$ cat config.mk
export PLATFORM = asap7
export DESIGN_NAME = sample_addressing_frame
export DESIGN_NICKNAME = d
export VERILOG_FILES = /design/src/rtl/sample_addressing_frame_pkg.sv /design/src/rtl/sample_addressing_frame_sync_edge_detect.sv /design/src/rtl/sample_addressing_frame.sv
export SDC_FILE = /design/constraint.sdc
export NUM_CORES = 1
export LEC_CHECK = 0
export BUFFER_PORTS_ARGS = -buffer_cell BUFx2_ASAP7_75t_R
export CAP_MARGIN = 10
export CELL_PAD_IN_SITES_DETAIL_PLACEMENT = 2
export CELL_PAD_IN_SITES_GLOBAL_PLACEMENT = 2
export CORE_ASPECT_RATIO = 2
export CORE_MARGIN = 2
export CORE_UTILIZATION = 39
export CORNER = BC
export DETAILED_ROUTE_END_ITERATION = 16
export PLACE_DENSITY_LB_ADDON = 0.1
export SKIP_LAST_GASP = 1
export SYNTH_ARGS = -nofsm -noshare
export SYNTH_HDL_FRONTEND = slang
export SYNTH_HIERARCHICAL = 1
export SYNTH_MINIMUM_KEEP_SIZE = 0
export SYNTH_SLANG_ARGS = --single-unit
$ cat constraint.sdc
# times in ps, capacitances in fF
create_clock -name clock -period 360 [get_ports clock]
set_input_delay 18 -clock clock [delete_from_list [all_inputs] [get_ports clock]]
set_output_delay 18 -clock clock [all_outputs]
set_load 5 [all_outputs]
$ cat src/rtl/sample_addressing_frame_pkg.sv
`default_nettype none
// +----------------------------------------------------------------------------+
// | Module   : sample_addressing_frame_pkg                                     |
// | Purpose  : Shared definitions for the swept-source acquisition chain:     |
// |            FSM state encoding, default sweep/frame geometry and a small   |
// |            elaboration-time helper.                                       |
// | Revision : 1.0  initial release                                           |
// +----------------------------------------------------------------------------+
package sample_addressing_frame_pkg;

  typedef enum logic [1:0] {
    ST_IDLE = 2'd0,
    ST_SKIP = 2'd1,
    ST_ACQ  = 2'd2
  } acq_state_t;

  localparam int DEF_NSAMPLES = 1170;
  localparam int DEF_NLINES   = 512;

  function automatic int max_int(input int a, input int b);
    return (a > b) ? a : b;
  endfunction

endpackage
`default_nettype wire

$ cat src/rtl/sample_addressing_frame_sync_edge_detect.sv
`default_nettype none
// +----------------------------------------------------------------------------+
// | Module   : sample_addressing_frame_sync_edge_detect                        |
// | Purpose  : Rising-edge detector with a registered history bit. The pulse  |
// |            is sig_i & ~history, so the consumer acts on the edge in the   |
// |            same cycle it is seen.                                         |
// | Ports    : clock   - clock                                                |
// |            reset_n - asynchronous active-low reset (history cleared)      |
// |            sig_i   - level input                                          |
// |            rise_o  - high in the cycle sig_i is 1 after being 0           |
// | Revision : 1.0  initial release                                           |
// +----------------------------------------------------------------------------+
module sample_addressing_frame_sync_edge_detect (
  input  logic clock,
  input  logic reset_n,
  input  logic sig_i,
  output logic rise_o
);

  logic sig_q;

  always_ff @(posedge clock or negedge reset_n) begin
    if (!reset_n) begin
      sig_q <= 1'b0;
    end else begin
      sig_q <= sig_i;
    end
  end

  assign rise_o = sig_i & ~sig_q;

endmodule
`default_nettype wire

$ cat src/rtl/sample_addressing_frame.sv
`default_nettype none
// +----------------------------------------------------------------------------+
// | Module   : sample_addressing_frame                                         |
// | Purpose  : Trigger-armed sample address generator for A-line capture.    |
// |            An accepted trigger edge starts a sweep: SKIP dead samples,    |
// |            then NSAMPLES write addresses with a strobe. Tracks the line   |
// |            index within a frame and counts triggers dropped mid-line.     |
// | Ports    : clock, reset_n (async, active-low), sclr (sync clear)          |
// |            enable      - arms acceptance of new triggers                  |
// |            trig        - sweep trigger level, rising edge used            |
// |            addr/wr_en  - sample write address and strobe                  |
// |            line_idx    - current/next A-line index in the frame           |
// |            line_done   - pulse with the last sample of a line             |
// |            frame_done  - pulse with the last sample of line NLINES-1      |
// |            busy        - line in progress (SKIP or ACQ)                   |
// |            trig_missed - pulse the cycle after a dropped trigger          |
// |            miss_cnt    - saturating dropped-trigger count                 |
// | Revision : 1.0  initial release                                           |
// +----------------------------------------------------------------------------+
module sample_addressing_frame
  import sample_addressing_frame_pkg::*;
#(
  parameter int NSAMPLES = DEF_NSAMPLES,
  parameter int ADDR_W   = 11,
  parameter int SKIP     = 0,
  parameter int NLINES   = DEF_NLINES,
  parameter int LINE_W   = 10,
  parameter int MISS_W   = 8
) (
  input  logic              clock,
  input  logic              reset_n,
  input  logic              sclr,
  input  logic              enable,
  input  logic              trig,
  output logic [ADDR_W-1:0] addr,
  output logic              wr_en,
  output logic [LINE_W-1:0] line_idx,
  output logic              line_done,
  output logic              frame_done,
  output logic              busy,
  output logic              trig_missed,
  output logic [MISS_W-1:0] miss_cnt
);

  // One counter serves both the skip phase and the sample phase, so it must
  // be wide enough for whichever is longer.
  localparam int CNT_W = max_int(ADDR_W, $clog2(SKIP + 1));
  localparam logic [CNT_W-1:0]  LAST_SAMPLE = CNT_W'(NSAMPLES - 1);
  localparam logic [CNT_W-1:0]  LAST_SKIP   = CNT_W'((SKIP > 0) ? SKIP - 1 : 0);
  localparam logic [LINE_W-1:0] LAST_LINE   = LINE_W'(NLINES - 1);
  localparam acq_state_t        START_STATE = (SKIP > 0) ? ST_SKIP : ST_ACQ;

  generate
    if (NSAMPLES < 1 || NSAMPLES > (2 ** ADDR_W)) begin : g_bad_nsamples
      $error("NSAMPLES must be in 1..2**ADDR_W");
    end
    if (NLINES < 1 || NLINES > (2 ** LINE_W)) begin : g_bad_nlines
      $error("NLINES must be in 1..2**LINE_W");
    end
    if (SKIP < 0) begin : g_bad_skip
      $error("SKIP must not be negative");
    end
  endgenerate

  logic trig_rise;

  sample_addressing_frame_sync_edge_detect u_trig_edge (
    .clock   (clock),
    .reset_n (reset_n),
    .sig_i   (trig),
    .rise_o  (trig_rise)
  );

  acq_state_t        state_q,      state_d;
  logic [CNT_W-1:0]  cnt_q,        cnt_d;
  logic [ADDR_W-1:0] addr_q,       addr_d;
  logic              wr_en_q,      wr_en_d;
  logic [LINE_W-1:0] line_idx_q,   line_idx_d;
  logic              line_done_q,  line_done_d;
  logic              frame_done_q, frame_done_d;
  logic              busy_q,       busy_d;
  logic              missed_q,     missed_d;
  logic [MISS_W-1:0] miss_cnt_q,   miss_cnt_d;

  logic accept;
  logic drop;

  always_comb begin
    state_d    = state_q;
    cnt_d      = cnt_q;
    line_idx_d = line_idx_q;
    miss_cnt_d = miss_cnt_q;
    missed_d   = 1'b0;
    drop       = 1'b0;
    // A disabled trigger is neither started nor counted as a miss.
    accept     = trig_rise & enable;

    if (sclr) begin
      state_d    = ST_IDLE;
      cnt_d      = '0;
      line_idx_d = '0;
      miss_cnt_d = '0;
    end else begin
      unique case (state_q)
        ST_IDLE: begin
          if (accept) begin
            state_d = START_STATE;
            cnt_d   = '0;
          end
        end
        ST_SKIP: begin
          drop = accept;
          if (cnt_q == LAST_SKIP) begin
            state_d = ST_ACQ;
            cnt_d   = '0;
          end else begin
            cnt_d = cnt_q + CNT_W'(1);
          end
        end
        ST_ACQ: begin
          if (cnt_q == LAST_SAMPLE) begin
            line_idx_d = (line_idx_q == LAST_LINE) ? '0 : line_idx_q + LINE_W'(1);
            cnt_d      = '0;
            // A trigger arriving with the last sample chains straight into
            // the next line instead of being dropped.
            state_d    = accept ? START_STATE : ST_IDLE;
          end else begin
            cnt_d = cnt_q + CNT_W'(1);
            drop  = accept;
          end
        end
        default: begin
          state_d = ST_IDLE;
          cnt_d   = '0;
        end
      endcase

      if (drop) begin
        missed_d = 1'b1;
        if (miss_cnt_q != '1) begin
          miss_cnt_d = miss_cnt_q + MISS_W'(1);
        end
      end
    end

    // Outputs are decoded from the next state so that every port is a flop.
    wr_en_d      = (state_d == ST_ACQ);
    busy_d       = (state_d != ST_IDLE);
    addr_d       = wr_en_d ? cnt_d[ADDR_W-1:0] : '0;
    line_done_d  = wr_en_d && (cnt_d == LAST_SAMPLE);
    frame_done_d = line_done_d && (line_idx_d == LAST_LINE);
  end

  always_ff @(posedge clock or negedge reset_n) begin
    if (!reset_n) begin
      state_q      <= ST_IDLE;
      cnt_q        <= '0;
      addr_q       <= '0;
      wr_en_q      <= 1'b0;
      line_idx_q   <= '0;
      line_done_q  <= 1'b0;
      frame_done_q <= 1'b0;
      busy_q       <= 1'b0;
      missed_q     <= 1'b0;
      miss_cnt_q   <= '0;
    end else begin
      state_q      <= state_d;
      cnt_q        <= cnt_d;
      addr_q       <= addr_d;
      wr_en_q      <= wr_en_d;
      line_idx_q   <= line_idx_d;
      line_done_q  <= line_done_d;
      frame_done_q <= frame_done_d;
      busy_q       <= busy_d;
      missed_q     <= missed_d;
      miss_cnt_q   <= miss_cnt_d;
    end
  end

  assign addr        = addr_q;
  assign wr_en       = wr_en_q;
  assign line_idx    = line_idx_q;
  assign line_done   = line_done_q;
  assign frame_done  = frame_done_q;
  assign busy        = busy_q;
  assign trig_missed = missed_q;
  assign miss_cnt    = miss_cnt_q;

endmodule
`default_nettype wire

==> run summary, run 1 <==
outcome - finished, violations left
routed length on M3 - 529 microns
worst setup margin - 45.4 ps
Num CTS Buffers - 5
number of detailed-route iterations in the first pass - 4
largest net degree at the start of global routing - 48
final critical-path required period - 315 ps
fin cells - 445
Hold Fails Final Rpt - 1
Core Util, Final - 0.490
vias in the first global route - 2,720
Post-route DRC - 0
DRT Wirelength - 872 microns
Max Cap Violations - 0
cell-by-cell listing of the critical path - OR4x1 -> OR5x1 -> AOI22x1 -> OA211x2 -> AO21x1 -> AND5x1 -> AND4x2
per-cell via count in the routed design - 5.70
CTS H-tree depth - 2
Worst setup EP type - flip-flop
Synthesis Warnings - 33
top-level port count - 39
Crit path max-delay family - simple AND/OR/NAND/NOR gates
required time at the endpoint of the critical path - 392 ps
Least-Margin Pin Slew - 162 ps
initial cell density of the core - 0.404
data arrival time of the critical path - 346 ps
portion of synthesized cell area occupied by the leading cell type - 0.481
TritonCTS clock tree - done
global-route total usage across every layer - 0.0556
unrepaired setup endpoints after global routing - no
clock-pin slew on the worst setup and hold paths - 20 ps
proportion of synthesized chip area in sequential cells - 0.481
highest fanout seen on the critical path - 15
sum of overflow across all layers after global routing - 0
M2 Wirelength - 271 microns
Vert. Die Dim - 17.8 microns
routed via count - 2,535
routed len/inst - 1.96 microns
Worst Clk Skew - 2.75 ps
Bufs on Longest Clock Path - 2
number of cells upsized or downsized after cts - 0
antenna diode instance count - 0
area leader, netlist - DFFASRHQNx1
final critical-path share of the clock period - 0.874
Highest Clock Rate - 3180 MHz
final estimated routing congestion in global placement - 0.545
Setup-failing EPs final - 0
clk sink count - 47
detailed placement HPWL - 692 microns
VDD IR max - 2.28 mV
amount of wire on M4 after detailed routing - 29 microns
violations in the final reports - negative hold slack
number of distinct standard cells referenced by the synthesized netlist - 33
Final Max Tran Viols - 0
final sum of negative setup slack - 0 ps
type of element launching the critical path - flip-flop
Post-Synthesis Cells - 263
first-pass GRT wire length - 1390 microns
worst path buffer plus inverter count - 0
headroom to the max-slew limit - 0.495
clock tree root driver cell - BUFx4
core outline area - 91.9 sq um
type of the worst setup path - reg2reg
ratio of cells with drive above 1 in the final layout - 0.304
pre-CTS setup slack - 49.8 ps
Skew-Pair Late Insertion Delay - 43 ps
peak per-stage delay on the critical path - 63 ps
dominant cells by area after synthesis - DFFASRHQNx1, INVx1, NOR2x1
number of buffers inserted to repair setup after CTS - 0
path category of the worst min-delay check - in2async
number of rows created at floorplan - 50
width of the chip - 10.9 microns
post-detailed-route count of antenna-violating nets - 0
mean instance size in the synthesized netlist - 0.141 sq um
number of violations reported at the end of detailed-routing iteration 0 - 74
Post-Synthesis Cell Area - 37.1 sq um
fraction of registers with async set or reset after synthesis - 1.00
main flop type after synthesis - DFFASRHQNx1
power per unit of standard cell area - 6090 nW/um^2
Power Total - 0.000274 W
leading cell types by count after synthesis - DFFASRHQNx1, INVx1, NOR2x1
area enclosed by the die boundary - 194 sq um
Syn-to-layout area delta - 21.4%
synthesized flop and latch total - 47
Critical Path Slowest Stage Cell - DFFASRHQNx1
NumNets Final - 349
leakage component of the power - 20.4 nW
Cell Count Post-Placement - 434
Port Buf Inserts - 38
hold slack - -0.332 ps
## stage by stage
step	hold slack [ps]	area (sq um)
4_1_cts	2.90	45.0
2_1_floorplan	1.10	39.0
3_3_place_gp	20.5	43.8
6_report	-0.332	45.0
3_5_place_dp	20.7	43.8
5_1_grt	3.86	45.0
## state kept, by name, summed over array words and instances (netlist names)
signal	cells
trig_missed	1
busy	1
state_q	2
miss_cnt	8
cnt_q	11
line_done	1
line_idx	10
addr	11
u_trig_edge/sig_q	1
frame_done	1
## timing repair
action	4_1_cts	5_1_grt
endpoints found under the setup margin	0	0
hold endpoints to repair	1	0
hold buffers	3	0
## area by class of cell
cell class / count / area, sq um
Clock buffer: 7 / 0.919
Clock inverter: 1 / 0.0729
Fill cell: 632 / 46.8
Inverter: 48 / 2.11
Multi-Input combinational cell: 152 / 16.0
Sequential cell: 47 / 17.8
Tap cell: 100 / 2.92
Tie cell: 47 / 2.06
Timing Repair Buffer: 43 / 3.16
## path summary, 6_finish.rpt
kind / start / endpoint / cells after the start / slack, ps
worst max-delay path: cnt_q[0] / frame_done / 7 / 45
worst min-delay path: reset_n / line_idx[4] / 1 / -0.3
worst max register to register: cnt_q[0] / frame_done / 7 / 45
worst min register to register: miss_cnt[3] / miss_cnt[3] / 1 / 43
max in group asynchronous: reset_n / addr[5] / 1 / 325
min in group clock: sclr / miss_cnt[7] / 2 / 3
## kinds of logic (layout without fill, tap and decap cells)
group,after synthesis,in the layout,share of synthesized area
xor gates and xnor gates,8,8,0.0346
other,2,47,0.00236
buffers and inverters,62,99,0.0869
and+or+nand+nor,100,100,0.260
DFF,47,47,0.481
AOI/OAI and AO/OA,44,44,0.136
## power breakdown
part           switching [W]  internal, W  leakage, nW
combinational      0.0000242   0.00000953         14.9
clock              0.0000643    0.0000660        0.810
sequential        0.00000129     0.000109         4.70
## worst register-to-register path: cells and delay by family (launching register included)
kind | cells | stage delay (ps)
compound gates | 3 | 99
flops | 1 | 63
simple gates | 4 | 141
## placed cells by master (no fill, tap or decap), types with 3 or more instances in the layout
cell	count
NAND3x1	3
AOI21x1	6
INVx1	47
DFFASRHQNx1	47
BUFx4	5
TIEHIx1	47
AND2x2	16
AND5x1	4
NOR2x1	22
AO21x1	6
OR2x2	8
XNOR2x2	8
AND3x1	10
OR5x1	5
OR4x1	10
OA21x2	11
BUFx2	41
OA211x2	6
OR3x1	10
NAND2x1	6
OAI21x1	8
## routing by layer
layer,track usage,part of all wire,vias up
M1,-,-,976
M2,0.0893,0.31,1431
M3,0.140,0.61,92
M4,0.0116,0.033,36
M5,0.0231,0.048,0
M6,0,0,0
M7,0,0,-
No activity file was read; power rests on OpenSTA's default activity.
==> inputs of run 2 (changes only) <==
Settings changed: ABC_AREA from default to 1, CTS_CLUSTER_SIZE from default to 24.
==> run 2 against run 1 <==
  * Via count is 11% higher
  * The run now ends clean
  * Non-clock buffer count did not move
  * Area after synthesis grew 13%
  * Critical path depth increased by 1
  * Largest power group unchanged
  * Power increased by 8.9%
  * Critical endpoint unchanged
  * Clock power rose by 20%
  * Die area is 9.3% higher
==> run summary, run 2 <==
total area of multi-input combinational cells - 20.2 sq um
Cell Count Post-Placement - 493
area leader, netlist - DFFASRHQNx1
per-cell via count in the routed design - 5.59
ratio of cells with drive above 1 in the final layout - 0.263
clock tree root driver cell - BUFx4
routed length on M3 - 614 microns
worst setup slack for register-to-register paths - 107 ps
most frequent standard cell in the layout excluding fill and tap cells - INVx1
Num CTS Buffers - 5
M2 Wirelength - 286 microns
top-level port count - 39
core outline area - 104 sq um
headroom to the max-slew limit - 0.421
Skew-Pair Late Insertion Delay - 43 ps
mean instance size in the synthesized netlist - 0.135 sq um
Bufs on Longest Clock Path - 2
clock-pin slew on the worst setup and hold paths - 21 ps
Syn-to-layout area delta - 20.3%
amount of wire on M4 after detailed routing - 50 microns
routed len/inst - 1.98 microns
number of buffers inserted to repair setup after CTS - 0
type of element launching the critical path - flip-flop
fin cells - 505
number of detailed-route iterations in the first pass - 4
WHS Endpoint - cnt_q[10]
Setup-failing EPs final - 0
leading cell types by count after synthesis - INVx1, DFFASRHQNx1, NOR2x1
end of the worst register-to-register path - frame_done
routed via count - 2,824
Post-route DRC - 0
main flop type after synthesis - DFFASRHQNx1
required time at the endpoint of the critical path - 391 ps
final critical-path share of the clock period - 0.704
first-pass GRT wire length - 1510 microns
path category of the worst min-delay check - in2reg
most common cell in the synthesized netlist - INVx1
Critical Path Most Common Cell - AOI21x1
vias in the first global route - 2,954
final critical-path required period - 253 ps
number of distinct standard cells referenced by the synthesized netlist - 28
final sum of negative setup slack - 0 ps
width of the chip - 11.3 microns
TritonCTS clock tree - done
Hold Fails Final Rpt - 0
leakage component of the power - 23.5 nW
outcome - completed
Worst Clk Skew - 2.68 ps
Hold Path Origin - sclr
clk sink count - 47
Highest Clock Rate - 3950 MHz
highest fanout seen on the critical path - 6
type of the worst setup path - reg2reg
peak per-stage delay on the critical path - 56 ps
Port Buf Inserts - 38
Post-Synthesis Cells - 312
Vert. Die Dim - 18.7 microns
portion of synthesized cell area occupied by the leading cell type - 0.424
Max Cap Violations - 0
footprint of the flip-flops and latches - 17.8 sq um
proportion of synthesized chip area in sequential cells - 0.424
global-route total usage across every layer - 0.0585
hold slack - 2.82 ps
number of rows created at floorplan - 53
antenna diode instance count - 0
largest net degree at the start of global routing - 48
Reg2Reg Launch Point - cnt_q[9]
CTS H-tree depth - 2
detailed placement HPWL - 811 microns
Worst setup EP type - flip-flop
# fillers - 759
unrepaired setup endpoints after global routing - no
Final Max Tran Viols - 0
power per unit of standard cell area - 5910 nW/um^2
DRT Wirelength - 1000 microns
synthesized flop and latch total - 47
Worst R2R Path Depth - 8
final estimated routing congestion in global placement - 0.573
number of violations reported at the end of detailed-routing iteration 0 - 72
VDD IR max - 2.22 mV
Post-Synthesis Cell Area - 42.0 sq um
sum of overflow across all layers after global routing - 0
leading cell types in the layout, fill and taps excluded - INVx1, DFFASRHQNx1, TIEHIx1, BUFx2, NOR2x1
initial cell density of the core - 0.406
data arrival time of the critical path - 285 ps
Synthesis Warnings - 33
dominant cells by area after synthesis - DFFASRHQNx1, NOR2x1, NAND2x1
cell-by-cell listing of the critical path - NAND2x1 -> NOR3x1 -> AOI21x1 -> NOR2x1 -> AO21x1 -> AOI21x1 -> NAND3x2 -> NOR2x2
Critical Path Slowest Stage Cell - DFFASRHQNx1
area enclosed by the die boundary - 212 sq um
fraction of registers with async set or reset after synthesis - 1.00
NumNets Final - 403
Least-Margin Pin Slew - 185 ps
post-detailed-route count of antenna-violating nets - 0
hold path cells - 2
run 2: cell types whose count changed in the layout (fill, tap and decap cells not counted), sizes merged, moves of 8 or more:
cell / delta
NAND2: +32
NOR2: +23
OR4: -9
INV: +16
AOI21: +10
OR3: -10
XNOR2: -8
run 2: logic make-up (layout without fill, tap and decap cells):
logic type | Yosys count | count (layout) | share of synthesized area
buf+inv | 74 | 116 | 0.0933
flops | 47 | 47 | 0.424
simple gates | 138 | 138 | 0.341
other cells | 2 | 47 | 0.00208
compound gates | 46 | 46 | 0.120
xor+xnor | 5 | 5 | 0.0191
run 2: area by class of cell:
type / count / area share
inverters: 65 / 0.0600
multi-input cells: 189 / 0.399
well taps: 106 / 0.0611
repair buffers: 43 / 0.0623
clock buffers: 8 / 0.0239
flip-flops and latches: 47 / 0.352
tie cells: 47 / 0.0407
run 2: per-stage QoR:
step	utilization	total power, W	area [sq um]	setup slack, ps
after floorplan	-	0.000138	44.0	133
after global placement	0.474	0.000145	49.0	109
after detailed placement	0.474	0.000145	49.0	108
after CTS	0.487	0.000300	50.5	105
after global routing	0.488	0.000306	50.5	96.7
final	0.488	0.000298	50.5	107
run 2: worst max-delay path: cells and delay by family (launching register included):
kind | cells | cell delay (ps)
and+or+nand+nor | 5 | 85
DFF | 1 | 56
AOI/OAI and AO/OA | 3 | 93
run 2: timing repair:
item,in CTS,in global routing
endpoints found under the hold margin,1,3
hold buffers,3,1
gates resized for setup,0,0
run 2: where the power goes:
| group | internal [W] | leakage, nW | total, W | switching [W] |
|---|---|---|---|---|
| registers | 0.000109 | 4.70 | 0.000110 | 0.00000161 |
| clock network | 0.0000895 | 1.07 | 0.000156 | 0.0000664 |
| logic | 0.00000736 | 17.7 | 0.0000325 | 0.0000251 |
run 2: worst max-delay path by stage:
stage                   from          to  depth (start not counted)
floorplan           cnt_q[0]  frame_done                          9
global placement    cnt_q[5]  frame_done                          8
detailed placement  cnt_q[5]  frame_done                          8
CTS                 cnt_q[9]  frame_done                          8
global route        cnt_q[9]  frame_done                          8
finish              cnt_q[9]  frame_done                          8
run 2: layer usage:
layer | part of all wire | up-vias | global-route usage
M1 | - | 1067 | -
M2 | 0.29 | 1608 | 0.0886
M3 | 0.61 | 113 | 0.151
M4 | 0.050 | 36 | 0.0157
M5 | 0.048 | 0 | 0.0224
M6 | 0 | 0 | 0
M7 | 0 | - | 0
==> inputs of run 3 (changes only) <==
Clock period 360 ps to 265 ps, I/O delays scaled along.
==> run 3 against run 2 <==
  * Cell area about the same
  * Flip-flop and latch count unchanged
  * Cell count increased by 0.79%
  * Maximum frequency increased by 0.12%
  * Hold slack got worse by 0.47 ps
  * Count of clock-buffer cells in the layout decreased by 1
  * Combinational power increased by 38%
  * Via count decreased by 1.3%
  * Highest routed layer unchanged
==> run summary, run 3 (synthesized netlist as in run 2, its figures left out) <==
peak per-stage delay on the critical path - 68 ps
Bufs on Longest Clock Path - 2
largest net degree at the start of global routing - 48
worst path buffer plus inverter count - 0
antenna diode instance count - 0
highest fanout seen on the critical path - 6
Skew-Pair Late Insertion Delay - 43 ps
area enclosed by the die boundary - 212 sq um
Least-Margin Pin Slew - 177 ps
Reg2Reg Launch Point - cnt_q[0]
vias in the first global route - 2,963
leading cell types in the layout, fill and taps excluded - INVx1, DFFASRHQNx1, TIEHIx1, BUFx2, NOR2x1
number of rows created at floorplan - 53
routed len/inst - 1.96 microns
final critical-path required period - 253 ps
capture point of the worst path - frame_done
Final Max Tran Viols - 0
initial cell density of the core - 0.406
hold path cells - 4
core outline area - 104 sq um
Highest Clock Rate - 3950 MHz
CTS H-tree depth - 2
global-route total usage across every layer - 0.0592
Port Buf Inserts - 38
pre-CTS setup slack - 13.7 ps
data arrival time of the critical path - 285 ps
cts-stage hold buffer count - 5
Worst Clk Skew - 2.52 ps
cell-by-cell listing of the critical path - NOR2x2 -> NAND2x2 -> NOR2x2 -> AOI21x1 -> NOR2x1 -> AO21x1 -> AOI21x1 -> NAND3x2 -> NOR2x2
per-cell via count in the routed design - 5.48
clk sink count - 47
worst setup slack for register-to-register paths - 12 ps
hold slack - 2.35 ps
end of the worst register-to-register path - frame_done
Worst R2R Path Depth - 9
Hold Fails Final Rpt - 0
worst setup margin - 11.9 ps
first-pass GRT wire length - 1540 microns
top-level port count - 39
number of cells upsized or downsized after cts - 0
final estimated routing congestion in global placement - 0.587
leakage component of the power - 23.5 nW
routed via count - 2,788
Max Cap Violations - 0
clock tree root driver cell - BUFx4
Critical Path Most Common Cell - NOR2x2
unrepaired setup endpoints after global routing - no
path length in cells of the critical path - 9
VDD IR max - 2.99 mV
number of detailed-route iterations in the first pass - 4
Num CTS Buffers - 5
type of the worst setup path - reg2reg
required time at the endpoint of the critical path - 296 ps
sum of overflow across all layers after global routing - 0
Crit path max-delay family - compound AO/OA/AOI/OAI gates
most frequent standard cell in the layout excluding fill and tap cells - INVx1
NumNets Final - 407
CP startpoint - cnt_q[0]
DRT Wirelength - 996 microns
Cell Count Post-Placement - 496
type of element launching the critical path - flip-flop
Syn-to-layout area delta - 20.4%
Worst setup EP type - flip-flop
post-detailed-route count of antenna-violating nets - 0
width of the chip - 11.3 microns
detailed placement HPWL - 817 microns
number of violations reported at the end of detailed-routing iteration 0 - 49
Post-route DRC - 0
outcome - completed
fin cells - 509
Vert. Die Dim - 18.7 microns
Setup-failing EPs final - 0
headroom to the max-slew limit - 0.447
final sum of negative setup slack - 0 ps
clock-pin slew on the worst setup and hold paths - 21 ps
Power Total - 0.000363 W
power per unit of standard cell area - 7180 nW/um^2
path category of the worst min-delay check - in2reg
Critical Path Slowest Stage Cell - DFFASRHQNx1
ratio of cells with drive above 1 in the final layout - 0.270
number of buffers inserted to repair setup after CTS - 0
TritonCTS clock tree - done
final critical-path share of the clock period - 0.955
==> run 3: cell types whose count changed in the layout (fill, tap and decap cells not counted) <==
cell / before / now
BUFx12: 3 / 1
INVx4: 1 / 2
BUFx3: 1 / 4
BUFx2: 42 / 44
==> run 3: worst register-to-register path, delay by kind of cell (launching register included) <==
kind	cells	stage delay [ps]
DFF	1	68
AOI/OAI and AO/OA	3	92
and+or+nand+nor	6	81
==> run 3: worst min-delay path by stage <==
stage,from,end,slack (ps)
floorplan,reset_n,addr[0],-4
global placement,trig,u_trig_edge/sig_q,16
detailed placement,trig,u_trig_edge/sig_q,16
CTS,enable,trig_missed,2
global route,enable,trig_missed,2
finish,enable,trig_missed,2
==> run 3: layout make-up <==
class | instances | area (sq um)
clock buffers | 7 | 0.816
clock inverters | 1 | 0.0875
fillers | 737 | 53.0
inverters | 65 | 3.03
multi-input cells | 189 | 20.2
flip-flops and latches | 47 | 17.8
well taps | 106 | 3.09
tie cells | 47 | 2.06
repair buffers | 47 | 3.48
==> run 3: per-stage QoR <==
| step | cell area [sq um] | utilization |
|---|---|---|
| after global routing | 50.6 | 0.488 |
| after CTS | 50.6 | 0.488 |
| final | 50.6 | 0.488 |
| after global placement | 49.3 | 0.476 |
| after detailed placement | 49.3 | 0.476 |
| after floorplan | 44.0 | - |
==> run 3: per-layer routing <==
layer  wire length [microns]  up-vias  GRT usage
M7                         0        -          0
M6                         0        0          0
M5                        47        0     0.0230
M4                        44       36     0.0153
M3                       625       92      0.155
M2                       278     1585     0.0870
M1                         -     1075          -
==> run 3: report_power, final <==
part | internal (W) | switching (W)
Combinational | 0.0000108 | 0.0000339
Sequential | 0.000147 | 0.00000213
Clock | 0.0000781 | 0.0000906
